<file path="src/rtl/mole_spawner_pkg.sv">
// Shared definitions for the whack-a-mole spawner: state encoding, widths
// and the saturating counter update used by score and miss tallies.
package mole_spawner_pkg;

   localparam int LED_W   = 18;
   localparam int SCORE_W = 16;
   localparam int COUNT_W = 5;
   localparam int TIMER_W = 32;

   typedef enum logic [2:0] {
      IDLE,
      REQ,
      WAIT,
      SHOW,
      GAP
   } state_t;

   // Tallies stick at all-ones rather than wrapping back to zero.
   function automatic logic [SCORE_W-1:0] sat_add(input logic [SCORE_W-1:0] total,
                                                  input logic [COUNT_W-1:0] inc);
      logic [SCORE_W:0] sum;
      sum = {1'b0, total} + {{(SCORE_W + 1 - COUNT_W){1'b0}}, inc};
      return sum[SCORE_W] ? {SCORE_W{1'b1}} : sum[SCORE_W-1:0];
   endfunction

endpackage

</file>
<file path="src/rtl/mole_spawner_popcount18.sv">
// Combinational population count of an 18-bit mole mask.
module popcount18
   import mole_spawner_pkg::*;
(
   input  logic [LED_W-1:0]   bits,
   output logic [COUNT_W-1:0] count
);

   always_comb begin
      count = '0;
      for (int i = 0; i < LED_W; i++) begin
         count = count + {{(COUNT_W - 1){1'b0}}, bits[i]};
      end
   end

endmodule

</file>
<file path="src/rtl/mole_spawner.sv">
// Round sequencer for the mole game: requests a random mask from the external
// LFSR, shows it, scores switch hits and tallies expired moles.
module mole_spawner
   import mole_spawner_pkg::*;
#(
   parameter int SHOW_CYCLES = 50000000,
   parameter int GAP_CYCLES  = 12500000,
   parameter int RNG_LATENCY = 1
) (
   input  logic               clk,
   input  logic               reset,
   input  logic               enable,
   input  logic [LED_W-1:0]   rng_value,
   output logic               rng_change,
   input  logic [LED_W-1:0]   sw,
   output logic [LED_W-1:0]   leds,
   output logic [SCORE_W-1:0] score,
   output logic [SCORE_W-1:0] misses,
   output logic               round_done
);

   localparam logic [TIMER_W-1:0] SHOW_LOAD = TIMER_W'(SHOW_CYCLES - 1);
   localparam logic [TIMER_W-1:0] GAP_LOAD  = TIMER_W'(GAP_CYCLES - 1);
   localparam logic [TIMER_W-1:0] RNG_LOAD  = TIMER_W'(RNG_LATENCY - 1);

   state_t             state;
   state_t             state_next;
   logic [LED_W-1:0]   mask;
   logic [LED_W-1:0]   sw_prev;
   logic [LED_W-1:0]   hits;
   logic [LED_W-1:0]   mask_left;
   logic [TIMER_W-1:0] timer;
   logic [COUNT_W-1:0] hit_count;
   logic [COUNT_W-1:0] miss_count;
   logic               timer_zero;
   logic               round_end;

   // Only rising switch edges on lit moles count; held switches never re-hit.
   always_comb begin
      hits       = (state == SHOW) ? (sw & ~sw_prev & mask) : '0;
      mask_left  = mask & ~hits;
      timer_zero = (timer == '0);
      round_end  = (state == SHOW) && enable && ((mask_left == '0) || timer_zero);
   end

   popcount18 u_hit_count (
      .bits  (hits),
      .count (hit_count)
   );

   popcount18 u_miss_count (
      .bits  (mask_left),
      .count (miss_count)
   );

   always_ff @(posedge clk or posedge reset) begin
      if (reset) begin
         state <= IDLE;
      end else begin
         state <= state_next;
      end
   end

   always_comb begin
      state_next = state;
      case (state)
         IDLE:    if (enable) state_next = REQ;
         REQ:     state_next = WAIT;
         WAIT:    if (timer_zero) state_next = SHOW;
         SHOW:    if (round_end) state_next = GAP;
         GAP:     if (timer_zero) state_next = REQ;
         default: state_next = IDLE;
      endcase
      if (!enable) begin
         state_next = IDLE;
      end
   end

   always_comb begin
      rng_change = (state == REQ);
      leds       = (state == SHOW) ? mask : '0;
      round_done = round_end;
   end

   // Shared timer covers RNG latency, show window and dark gap in turn.
   always_ff @(posedge clk or posedge reset) begin
      if (reset) begin
         mask    <= '0;
         sw_prev <= '0;
         timer   <= '0;
         score   <= '0;
         misses  <= '0;
      end else begin
         sw_prev <= sw;
         if (enable) begin
            case (state)
               REQ: timer <= RNG_LOAD;
               WAIT: begin
                  if (timer_zero) begin
                     mask  <= (rng_value == '0) ? {{(LED_W - 1){1'b0}}, 1'b1} : rng_value;
                     timer <= SHOW_LOAD;
                  end else begin
                     timer <= timer - 1'b1;
                  end
               end
               SHOW: begin
                  mask  <= mask_left;
                  score <= sat_add(score, hit_count);
                  if (timer_zero) begin
                     misses <= sat_add(misses, miss_count);
                  end
                  timer <= round_end ? GAP_LOAD : timer - 1'b1;
               end
               GAP: if (!timer_zero) timer <= timer - 1'b1;
               default: ;
            endcase
         end
      end
   end

endmodule

</file>
<file path="config.mk">
export PLATFORM = ihp-sg13g2
export DESIGN_NAME = mole_spawner
export DESIGN_NICKNAME = d
export VERILOG_FILES = /design/src/rtl/mole_spawner_pkg.sv /design/src/rtl/mole_spawner_popcount18.sv /design/src/rtl/mole_spawner.sv
export SDC_FILE = /design/constraint.sdc
export NUM_CORES = 1
export LEC_CHECK = 0
export ABC_AREA = 1
export ABC_CLOCK_PERIOD_IN_PS = 3800
export BUFFER_PORTS_ARGS = -buffer_cell sg13g2_buf_2
export CORE_ASPECT_RATIO = 1.5
export CORE_MARGIN = 35
export CORE_UTILIZATION = 53
export DETAILED_ROUTE_END_ITERATION = 7
export PLACE_DENSITY = 0.79
export SETUP_SLACK_MARGIN = 0.15
export SKIP_CTS_REPAIR_TIMING = 1
export SLEW_MARGIN = 20
export SYNTH_ARGS = -nofsm -noshare
export SYNTH_HDL_FRONTEND = slang
export SYNTH_HIERARCHICAL = 1
export SYNTH_SLANG_ARGS = --single-unit
</file>
<file path="constraint.sdc">
create_clock -name clk -period 3.8 [get_ports clk]
set_clock_uncertainty 0.15 [all_clocks]
set_input_delay 0.38 -clock clk [delete_from_list [all_inputs] [get_ports clk]]
set_output_delay 0.38 -clock clk [all_outputs]
set_load 0.05 [all_outputs]
</file>
<file path="ihp-sg13g2_excerpts/config.mk">
# Some lines of ihp-sg13g2/config.mk
# A value set with ?= is a default, which the design's own settings replace.
export DONT_USE_CELLS += \
sg13g2_lgcp_1 \
sg13g2_sighold \
sg13g2_slgcp_1 \
sg13g2_dfrbp_2
export IO_PLACER_V ?= Metal2
export IO_PLACER_H ?= Metal3
export CORE_MARGIN ?= 17.5
export PLACE_DENSITY ?= 0.65
export MIN_ROUTING_LAYER    ?= Metal2
export MAX_ROUTING_LAYER    ?= Metal5
</file>
<file path="ihp-sg13g2_excerpts/tech.lef">
# Some lines of ihp-sg13g2/lef/sg13g2_tech.lef
LAYER Metal1
  TYPE ROUTING ;
  DIRECTION HORIZONTAL ;
  PITCH 0.42 ;
  WIDTH 0.16 ;
END Metal1
LAYER Metal2
  TYPE ROUTING ;
  DIRECTION VERTICAL ;
  PITCH 0.48 ;
  WIDTH 0.20 ;
END Metal2
LAYER Metal3
  TYPE ROUTING ;
  DIRECTION HORIZONTAL ;
  PITCH 0.42 ;
  WIDTH 0.20 ;
END Metal3
LAYER Metal4
  TYPE ROUTING ;
  DIRECTION VERTICAL ;
  PITCH 0.48 ;
  WIDTH 0.20 ;
END Metal4
LAYER Metal5
  TYPE ROUTING ;
  DIRECTION HORIZONTAL ;
  PITCH 0.42 ;
  WIDTH 0.20 ;
END Metal5
# Some lines of ihp-sg13g2/lef/sg13g2_stdcell.lef
SITE CoreSite
  CLASS CORE ;
  SIZE 0.48 BY 3.78 ;
END CoreSite
</file>
<file path="ihp-sg13g2_excerpts/setRC.tcl">
# Some lines of ihp-sg13g2/setRC.tcl
# kohm/um and pF/um, for estimates until the routed wires are extracted.
set_layer_rc -layer Metal2 -resistance 2.53519E-03 -capacitance 1.69121E-04
set_layer_rc -layer Metal3 -resistance 1.54329E-03 -capacitance 1.82832E-04
set_layer_rc -layer Metal4 -resistance 6.31424E-04 -capacitance 1.66454E-04
set_layer_rc -layer Metal5 -resistance 6.84051E-04 -capacitance 8.57431E-05
set_wire_rc -signal -resistance 2.07259E-03 -capacitance 1.73072E-04
set_wire_rc -clock -resistance 2.48603E-03 -capacitance 1.44812E-04
</file>
<file path="ihp-sg13g2_excerpts/cells.lib">
/* Parts of the Liberty data used for synthesis and timing (excerpt, values as in the source). It
   holds, for a selection of cell families, the type with the most instances after synthesis. Some
   cells of the worst setup path after synthesis are included. Some of that path's arcs have their
   delay table, in full. The other tables are samples, cut to their first index points. Other cells,
   attributes and tables are omitted. */
/* ihp-sg13g2/lib/sg13g2_stdcell_typ_1p20V_25C.lib */
library (sg13g2_stdcell_typ_1p20V_25C) {
  delay_model : table_lookup;
  capacitive_load_unit (1,pf);
  leakage_power_unit : "1pW";
  time_unit : "1ns";
  voltage_unit : "1V";
  nom_temperature : 25;
  nom_voltage : 1.2;
  operating_conditions (sg13g2_stdcell_typ_1p20V_25C) {
    process : 1;
    temperature : 25;
    voltage : 1.2;
  }
  lu_table_template (TIMING_DELAY_7x7ds1) {
    variable_1 : input_net_transition;
    variable_2 : total_output_net_capacitance;
  }
  power_lut_template (passive_POWER_7x1ds1) {
    variable_1 : input_transition_time;
  }
  cell (sg13g2_buf_4) {
    area : 14.5152;
    pin (X) {
      direction : "output";
      function : "A";
      max_capacitance : 1.2;
      timing () {
        related_pin : "A";
        timing_sense : positive_unate;
        timing_type : combinational;
        cell_fall (TIMING_DELAY_7x7ds1) {
          index_1 ("0.0186, 0.0966, 0.174, 0.3294, 0.6408, 1.263, 2.5074");
          index_2 ("0.001, 0.0936, 0.156, 0.2592, 0.432, 0.72, 1.2");
          values ( \
            "0.0624446, 0.126646, 0.162059, 0.219971, 0.3164, 0.47678, 0.744084", \
            "0.0998451, 0.165055, 0.200625, 0.258456, 0.354944, 0.515315, 0.782426", \
            "0.124525, 0.191821, 0.227359, 0.285247, 0.381483, 0.541902, 0.809068", \
            "0.159644, 0.231784, 0.267445, 0.325087, 0.421314, 0.581694, 0.848629", \
            "0.206049, 0.287523, 0.324136, 0.381138, 0.476863, 0.636349, 0.903047", \
            "0.260422, 0.356317, 0.393672, 0.451581, 0.546171, 0.704788, 0.970741", \
            "0.316414, 0.433542, 0.476436, 0.536923, 0.632485, 0.792146, 1.05667" \
          );
        }
      }
    }
    pin (A) {
      direction : "input";
      capacitance : 0.00370215;
    }
  }
  cell (sg13g2_dfrbpq_1) {
    area : 48.9888;
    cell_leakage_power : 510.516;
    pin (Q) {
      direction : "output";
      function : "IQ";
      max_capacitance : 0.3;
    }
    pin (CLK) {
      direction : "input";
      capacitance : 0.00276968;
      internal_power () {
        rise_power (passive_POWER_7x1ds1) {
          index_1 ("0.0186, 0.0966, 0.174");
          values ( \
            "0.0110468, 0.0106605, 0.0106869" \
          );
        }
      }
    }
    pin (D) {
      direction : "input";
      capacitance : 0.00141962;
    }
    pin (RESET_B) {
      direction : "input";
      capacitance : 0.00508666;
    }
    ff (IQ,IQN) {
      clear : "RESET_B'";
      clocked_on : "CLK";
      next_state : "D";
    }
  }
  cell (sg13g2_inv_1) {
    area : 5.4432;
    cell_leakage_power : 63.0032;
    pin (Y) {
      direction : "output";
      function : "!(A)";
      max_capacitance : 0.3;
    }
    pin (A) {
      direction : "input";
      capacitance : 0.00286745;
    }
  }
  cell (sg13g2_nand2_1) {
    area : 7.2576;
    cell_leakage_power : 81.2456;
    pin (Y) {
      direction : "output";
      function : "!(A*B)";
      max_capacitance : 0.3;
      timing () {
        related_pin : "B";
        timing_sense : negative_unate;
        timing_type : combinational;
        cell_fall (TIMING_DELAY_7x7ds1) {
          index_1 ("0.0186, 0.0966, 0.174, 0.3294, 0.6408, 1.263, 2.5074");
          index_2 ("0.001, 0.0234, 0.039, 0.0648, 0.108, 0.18, 0.3");
          values ( \
            "0.0350609, 0.128175, 0.191859, 0.297118, 0.473446, 0.766725, 1.25585", \
            "0.0596944, 0.16506, 0.229528, 0.335047, 0.5114, 0.805367, 1.2942", \
            "0.0739712, 0.196359, 0.264002, 0.370969, 0.547623, 0.84148, 1.33094", \
            "0.0923331, 0.247586, 0.323694, 0.43819, 0.618674, 0.913244, 1.40263", \
            "0.116725, 0.327295, 0.421046, 0.55329, 0.750662, 1.05624, 1.54838", \
            "0.151386, 0.445147, 0.56843, 0.735453, 0.970356, 1.31214, 1.83084", \
            "0.202186, 0.606791, 0.781096, 1.00635, 1.30755, 1.72415, 2.31785" \
          );
        }
      }
    }
    pin (A) {
      direction : "input";
      capacitance : 0.00288593;
    }
    pin (B) {
      direction : "input";
      capacitance : 0.00297812;
    }
  }
  cell (sg13g2_nor3_1) {
    area : 9.072;
    pin (Y) {
      direction : "output";
      function : "!(A+B+C)";
      max_capacitance : 0.3;
      timing () {
        related_pin : "C";
        timing_sense : negative_unate;
        timing_type : combinational;
        cell_rise (TIMING_DELAY_7x7ds1) {
          index_1 ("0.0186, 0.0966, 0.174, 0.3294, 0.6408, 1.263, 2.5074");
          index_2 ("0.001, 0.0234, 0.039, 0.0648, 0.108, 0.18, 0.3");
          values ( \
            "0.05497, 0.255903, 0.392517, 0.618077, 0.995398, 1.62475, 2.67217", \
            "0.079928, 0.28532, 0.42247, 0.648649, 1.02742, 1.6559, 2.70405", \
            "0.0963977, 0.315647, 0.452484, 0.678887, 1.0568, 1.68655, 2.73439", \
            "0.11943, 0.375461, 0.516709, 0.74326, 1.12112, 1.75048, 2.79877", \
            "0.152682, 0.473243, 0.633798, 0.873176, 1.25466, 1.88333, 2.93113", \
            "0.200094, 0.611651, 0.809913, 1.09075, 1.50509, 2.14683, 3.19143", \
            "0.268871, 0.802406, 1.05985, 1.41127, 1.91209, 2.6306, 3.7215" \
          );
        }
      }
    }
    pin (A) {
      direction : "input";
      capacitance : 0.00301098;
    }
    pin (B) {
      direction : "input";
      capacitance : 0.00302226;
    }
    pin (C) {
      direction : "input";
      capacitance : 0.00289876;
    }
  }
}
</file>
### Use of the excerpt's cells after synthesis

Instances and area
* nand2_1: count 168, total area 1219.3 um^2
* inv_1: count 121, total area 658.6 um^2
* dfrbpq_1: count 103, total area 5045.8 um^2
* nor3_1: count 32, total area 290.3 um^2
* buf_4: count 7, total area 101.6 um^2
* other types (29): count 470, total area 4667.4 um^2
* total: count 901, total area 11983.0 um^2

### Slew, load and delay along the worst setup path after synthesis

OpenSTA, ideal clock, no wires.

* path kind: reg2reg
* clock arrival at the launching flip-flop: 0.0000 ns

Arc by arc
* dfrbpq_1: pins CLK -> Q, edge in and out rise -> rise, input transition 0.0000 ns, fanout 3, load 0.0089 pF, arc delay 0.1703 ns, arrival at the output 0.1703 ns
* inv_1: pins A -> Y, edge in and out rise -> fall, input transition 0.0474 ns, fanout 4, load 0.0115 pF, arc delay 0.0563 ns, arrival at the output 0.2265 ns
* nor3_1: pins C -> Y, edge in and out fall -> rise, input transition 0.0461 ns, fanout 2, load 0.0059 pF, arc delay 0.1082 ns, arrival at the output 0.3347 ns
* inv_1: pins A -> Y, edge in and out rise -> fall, input transition 0.1160 ns, fanout 10, load 0.0274 pF, arc delay 0.1365 ns, arrival at the output 0.4712 ns
* nor2_1: pins B -> Y, edge in and out fall -> rise, input transition 0.1046 ns, fanout 2, load 0.0529 pF, arc delay 0.3773 ns, arrival at the output 0.8485 ns
* nand2_1: pins A -> Y, edge in and out rise -> fall, input transition 0.4450 ns, fanout 1, load 0.0028 pF, arc delay 0.1087 ns, arrival at the output 0.9572 ns
* nor2_1: pins B -> Y, edge in and out fall -> rise, input transition 0.0895 ns, fanout 3, load 0.0088 pF, arc delay 0.1066 ns, arrival at the output 1.0637 ns
* nand2_1: pins A -> Y, edge in and out rise -> fall, input transition 0.1009 ns, fanout 4, load 0.0114 pF, arc delay 0.1067 ns, arrival at the output 1.1704 ns
* nand2_1: pins B -> Y, edge in and out fall -> rise, input transition 0.0897 ns, fanout 2, load 0.0059 pF, arc delay 0.0672 ns, arrival at the output 1.2377 ns
* nand2_1: pins A -> Y, edge in and out rise -> fall, input transition 0.0506 ns, fanout 1, load 0.0028 pF, arc delay 0.0478 ns, arrival at the output 1.2855 ns
* nand3_1: pins A -> Y, edge in and out fall -> rise, input transition 0.0497 ns, fanout 4, load 0.0123 pF, arc delay 0.0712 ns, arrival at the output 1.3567 ns
* nand2_1: pins B -> Y, edge in and out rise -> fall, input transition 0.0726 ns, fanout 2, load 0.0057 pF, arc delay 0.0734 ns, arrival at the output 1.4300 ns
* [... 14 more ...]
* nand2_1: pins A -> Y, edge in and out fall -> rise, input transition 0.0477 ns, fanout 3, load 0.0094 pF, arc delay 0.0576 ns, arrival at the output 2.7979 ns
* nand2_1: pins A -> Y, edge in and out rise -> fall, input transition 0.0578 ns, fanout 1, load 0.0028 pF, arc delay 0.0501 ns, arrival at the output 2.8480 ns
* nand2_1: pins A -> Y, edge in and out fall -> rise, input transition 0.0408 ns, fanout 3, load 0.0094 pF, arc delay 0.0550 ns, arrival at the output 2.9030 ns
* nand2_1: pins A -> Y, edge in and out rise -> fall, input transition 0.0578 ns, fanout 1, load 0.0028 pF, arc delay 0.0501 ns, arrival at the output 2.9531 ns
* nand2_1: pins A -> Y, edge in and out fall -> rise, input transition 0.0408 ns, fanout 4, load 0.0117 pF, arc delay 0.0623 ns, arrival at the output 3.0154 ns
* nand4_1: pins A -> Y, edge in and out rise -> fall, input transition 0.0667 ns, fanout 2, load 0.0105 pF, arc delay 0.1508 ns, arrival at the output 3.1662 ns
* nor3_2: pins C -> Y, edge in and out fall -> rise, input transition 0.1747 ns, fanout 5, load 0.0174 pF, arc delay 0.1661 ns, arrival at the output 3.3323 ns
* nand4_1: pins A -> Y, edge in and out rise -> fall, input transition 0.1614 ns, fanout 3, load 0.0111 pF, arc delay 0.1882 ns, arrival at the output 3.5205 ns
* nor2_2: pins B -> Y, edge in and out fall -> rise, input transition 0.1792 ns, fanout 4, load 0.0120 pF, arc delay 0.1121 ns, arrival at the output 3.6326 ns
* nand2b_1: pins B -> Y, edge in and out rise -> fall, input transition 0.0934 ns, fanout 3, load 0.0092 pF, arc delay 0.0993 ns, arrival at the output 3.7319 ns
* buf_4: pins A -> X, edge in and out fall -> fall, input transition 0.0728 ns, fanout 10, load 0.0293 pF, arc delay 0.1082 ns, arrival at the output 3.8401 ns
* o21ai_1: pins B1 -> Y, edge in and out fall -> rise, input transition 0.0385 ns, fanout 1, load 0.0014 pF, arc delay 0.0338 ns, arrival at the output 3.8739 ns

* data arrival time: 3.8739 ns
* data required time: 3.5218 ns
* setup slack: -0.3521 ns

==> run summary <==
status: finished with violations
failing checks: max-fanout violations, negative setup slack
CTS sink cnt: 103
Worst setup SP type: register
Final setup viols: 30
Data required, critical path: 3.81 ns
hold crit path type: input port to register
PortBufs: 90
WP data arrival: 3.96 ns
Row Count: 47
Clock Tree Buf Depth: 2
post-layout instance area: 14600 µm²
Hold Path Depth: 1
worst r2r src: state[0]$_DFFE_PP0P_
tapcell count: 0
RSZ-0062 raised after global routing: yes
worst reg2reg path depth: 40
Fmax: 253 MHz
Fin Setup TNS: -2.74 ns
GR peak layer: Metal2
Critical Path Max Stage Delay: 0.19 ns
worst hold slack: 0.0269 ns
FF+latch area: 5050 µm²
clock power share: 0.162
Die ar.: 49000 µm²
CP endpoint kind: register
Final Slew Violations: 0
Ys Warns: 5
dpl cells: 1060
Metal2 Track Usage GR: 0.187
switch share: 0.378
Metal4 GRT Util: 0.00220
peak supply drop: 19.2 mV
P_leak: 530 nW
largest net degree at the start of global routing: 17
most frequent cells in the layout: 146 x nand2_1, 124 x inv_1, 104 x buf_1, 101 x dfrbpq_1, 97 x buf_2
n_diodes: 0
final worst setup slack: -0.149 ns
Via density: 5.74
die width: 193 µm
Worst-path clk slew: 0.03 ns
detailed-route via count: 6434
commonest non-fill, non-tap cell in the layout: nand2_1
starting density of the core: 0.551
Multi-input gate area: 6180 µm²
slowest cell on the critical path: dfrbpq_2
core footprint: 21700 µm²
count of TritonRoute iterations in the first routing pass: 5
hpwl dp: 19900 µm
most used cell, CP: nand2_2
initial DRC count: 323
clock period minus final worst setup slack: 3.95 ns
routed length per instance: 22.4 µm
Rel. slew slack: 0.823
CTS tree: built
Final Hold Fails: 0
logic gate share of total power: 0.524
CP Class: register to register
Num CTS Buffers: 17
crit path from: state[0]$_DFFE_PP0P_
Boundary Pins: 91
Post-Synthesis Cells: 901
Die Y: 254 µm
initial antenna violation count: 0
synthesized area per cell: 13.3 µm²
Synth Cell Area: 12000 µm²
GR Overflow Total: 0
fillers: 1124
maximum fanout along the worst path: 8
Synthesized Nets: 940
r2r setup slk: -0.15 ns
max cap viols: 0
synthesis-stage register bit count: 103
share of layout cells above drive strength 1: 0.182
DP Area: 13300 µm²
pre-CTS setup slack: -0.207 ns
reg2reg end: score[8]$_DFFE_PP0P_
post-route ant nets: 0
DRC: 0
switching power total: 2.25 mW
fin crit share: 1.04
Area Growth Syn to Fin: 21.8%
number of global-route vias before repair: 5929
Layout Nets: 1153
fin cells: 1121
Worst-Margin Slew: 0.443 ns
All-Layer GR Usage: 0.0663
drt total wl: 25100 µm
pwr dens: 407 nW/µm²
max-fanout violation count: 1
Metal3 Usage GRT: 0.0856
synth unique cells: 34
first-pass GRT wire length: 37700 µm
Seq pwr share: 0.314
P_int: 3.69 mW
clock root buffer: buf_8
routability cong.: 0.512
sequential-to-total area share from yosys stat: 0.421
Critical Path End: score[8]$_DFFE_PP0P_
htree depth: 4
Clock Latency Late Sink: 0.30 ns
worst max-delay path: cells and delay by family, from the launching register on:
family                 cells  cell delay, ns
AO/OA/AOI/OAI              3            0.24
XOR/XNOR                   5            0.69
buffers and inverters     11            0.76
flip-flops                 1            0.19
AND/OR/NAND/NOR           21            1.79
power by group through the flow:
stage	combinational, mW	sequential (mW)	clock, mW
after floorplan	2.19	1.93	0
after global placement	2.73	1.87	0
after detailed placement	2.82	1.88	0
after CTS	2.84	1.86	0.982
after global routing	3.44	1.88	1.03
final	3.11	1.87	0.964
final cells by class:
| type | count | share of cell area |
|---|---|---|
| clock buffer | 17 | 0.0513 |
| inverter | 127 | 0.0498 |
| clock inverter | 9 | 0.00336 |
| sequential | 103 | 0.346 |
| timing repair buffer | 213 | 0.126 |
| multi-input combinational | 652 | 0.423 |
kinds of logic after synthesis:
group	synth area share
buf+inv	0.0792
compound gates	0.109
xor+xnor	0.0799
simple gates	0.311
flops	0.421
per-stage QoR:
stage	util	total power [mW]
after CTS	0.649	5.69
after global placement	0.612	4.60
after detailed placement	0.612	4.69
final	0.671	5.94
after floorplan	-	4.11
after global routing	0.671	6.35
state kept, by name (all words and copies together), names as in the netlist:
signal   cells
state        3
sw_prev     18
score       16
misses      16
mask        18
timer       32
synthesized netlist by cell type:
master | instances | area (µm²)
a21o_1 | 1 | 12.7
a21oi_1 | 51 | 463
a21oi_2 | 1 | 14.5
a22oi_1 | 29 | 315
and2_1 | 4 | 36.3
and3_1 | 1 | 12.7
buf_1 | 6 | 43.5
buf_2 | 3 | 27.2
buf_4 | 7 | 102
buf_8 | 3 | 70.8
dfrbpq_1 | 103 | 5050
inv_1 | 121 | 659
inv_2 | 5 | 36.3
inv_4 | 1 | 10.9
nand2_1 | 168 | 1220
nand2_2 | 9 | 98.0
nand2b_1 | 16 | 145
nand2b_2 | 2 | 29.0
nand3_1 | 49 | 445
nand3b_1 | 1 | 12.7
nand4_1 | 6 | 65.3
nor2_1 | 91 | 660
nor2_2 | 15 | 163
nor2b_1 | 33 | 299
nor2b_2 | 2 | 25.4
nor3_1 | 32 | 290
nor3_2 | 3 | 49.0
nor4_1 | 7 | 76.2
o21ai_1 | 55 | 499
or2_1 | 8 | 72.6
or3_1 | 1 | 12.7
or4_1 | 1 | 14.5
xnor2_1 | 39 | 566
xor2_1 | 27 | 392
worst min-delay path by stage:
stage	from	slack [ns]	end
final	sw[12]	0.03	sw_prev[12]$_DFF_PP0_
after global routing	sw[12]	0.0001	sw_prev[12]$_DFF_PP0_
after CTS	sw[2]	-0.006	sw_prev[2]$_DFF_PP0_
after detailed placement	timer[31]$_DFFE_PP0P_	0.12	timer[31]$_DFFE_PP0P_
after global placement	timer[31]$_DFFE_PP0P_	0.11	timer[31]$_DFFE_PP0P_
after floorplan	timer[31]$_DFFE_PP0P_	0.10	timer[31]$_DFFE_PP0P_
layer usage:
metal   routed length (µm)  part of all wire
Metal5                   6           0.00024
Metal4                1290             0.051
Metal3                8810              0.35
Metal2               15000              0.60
No activity file was read; power rests on OpenSTA's default activity.
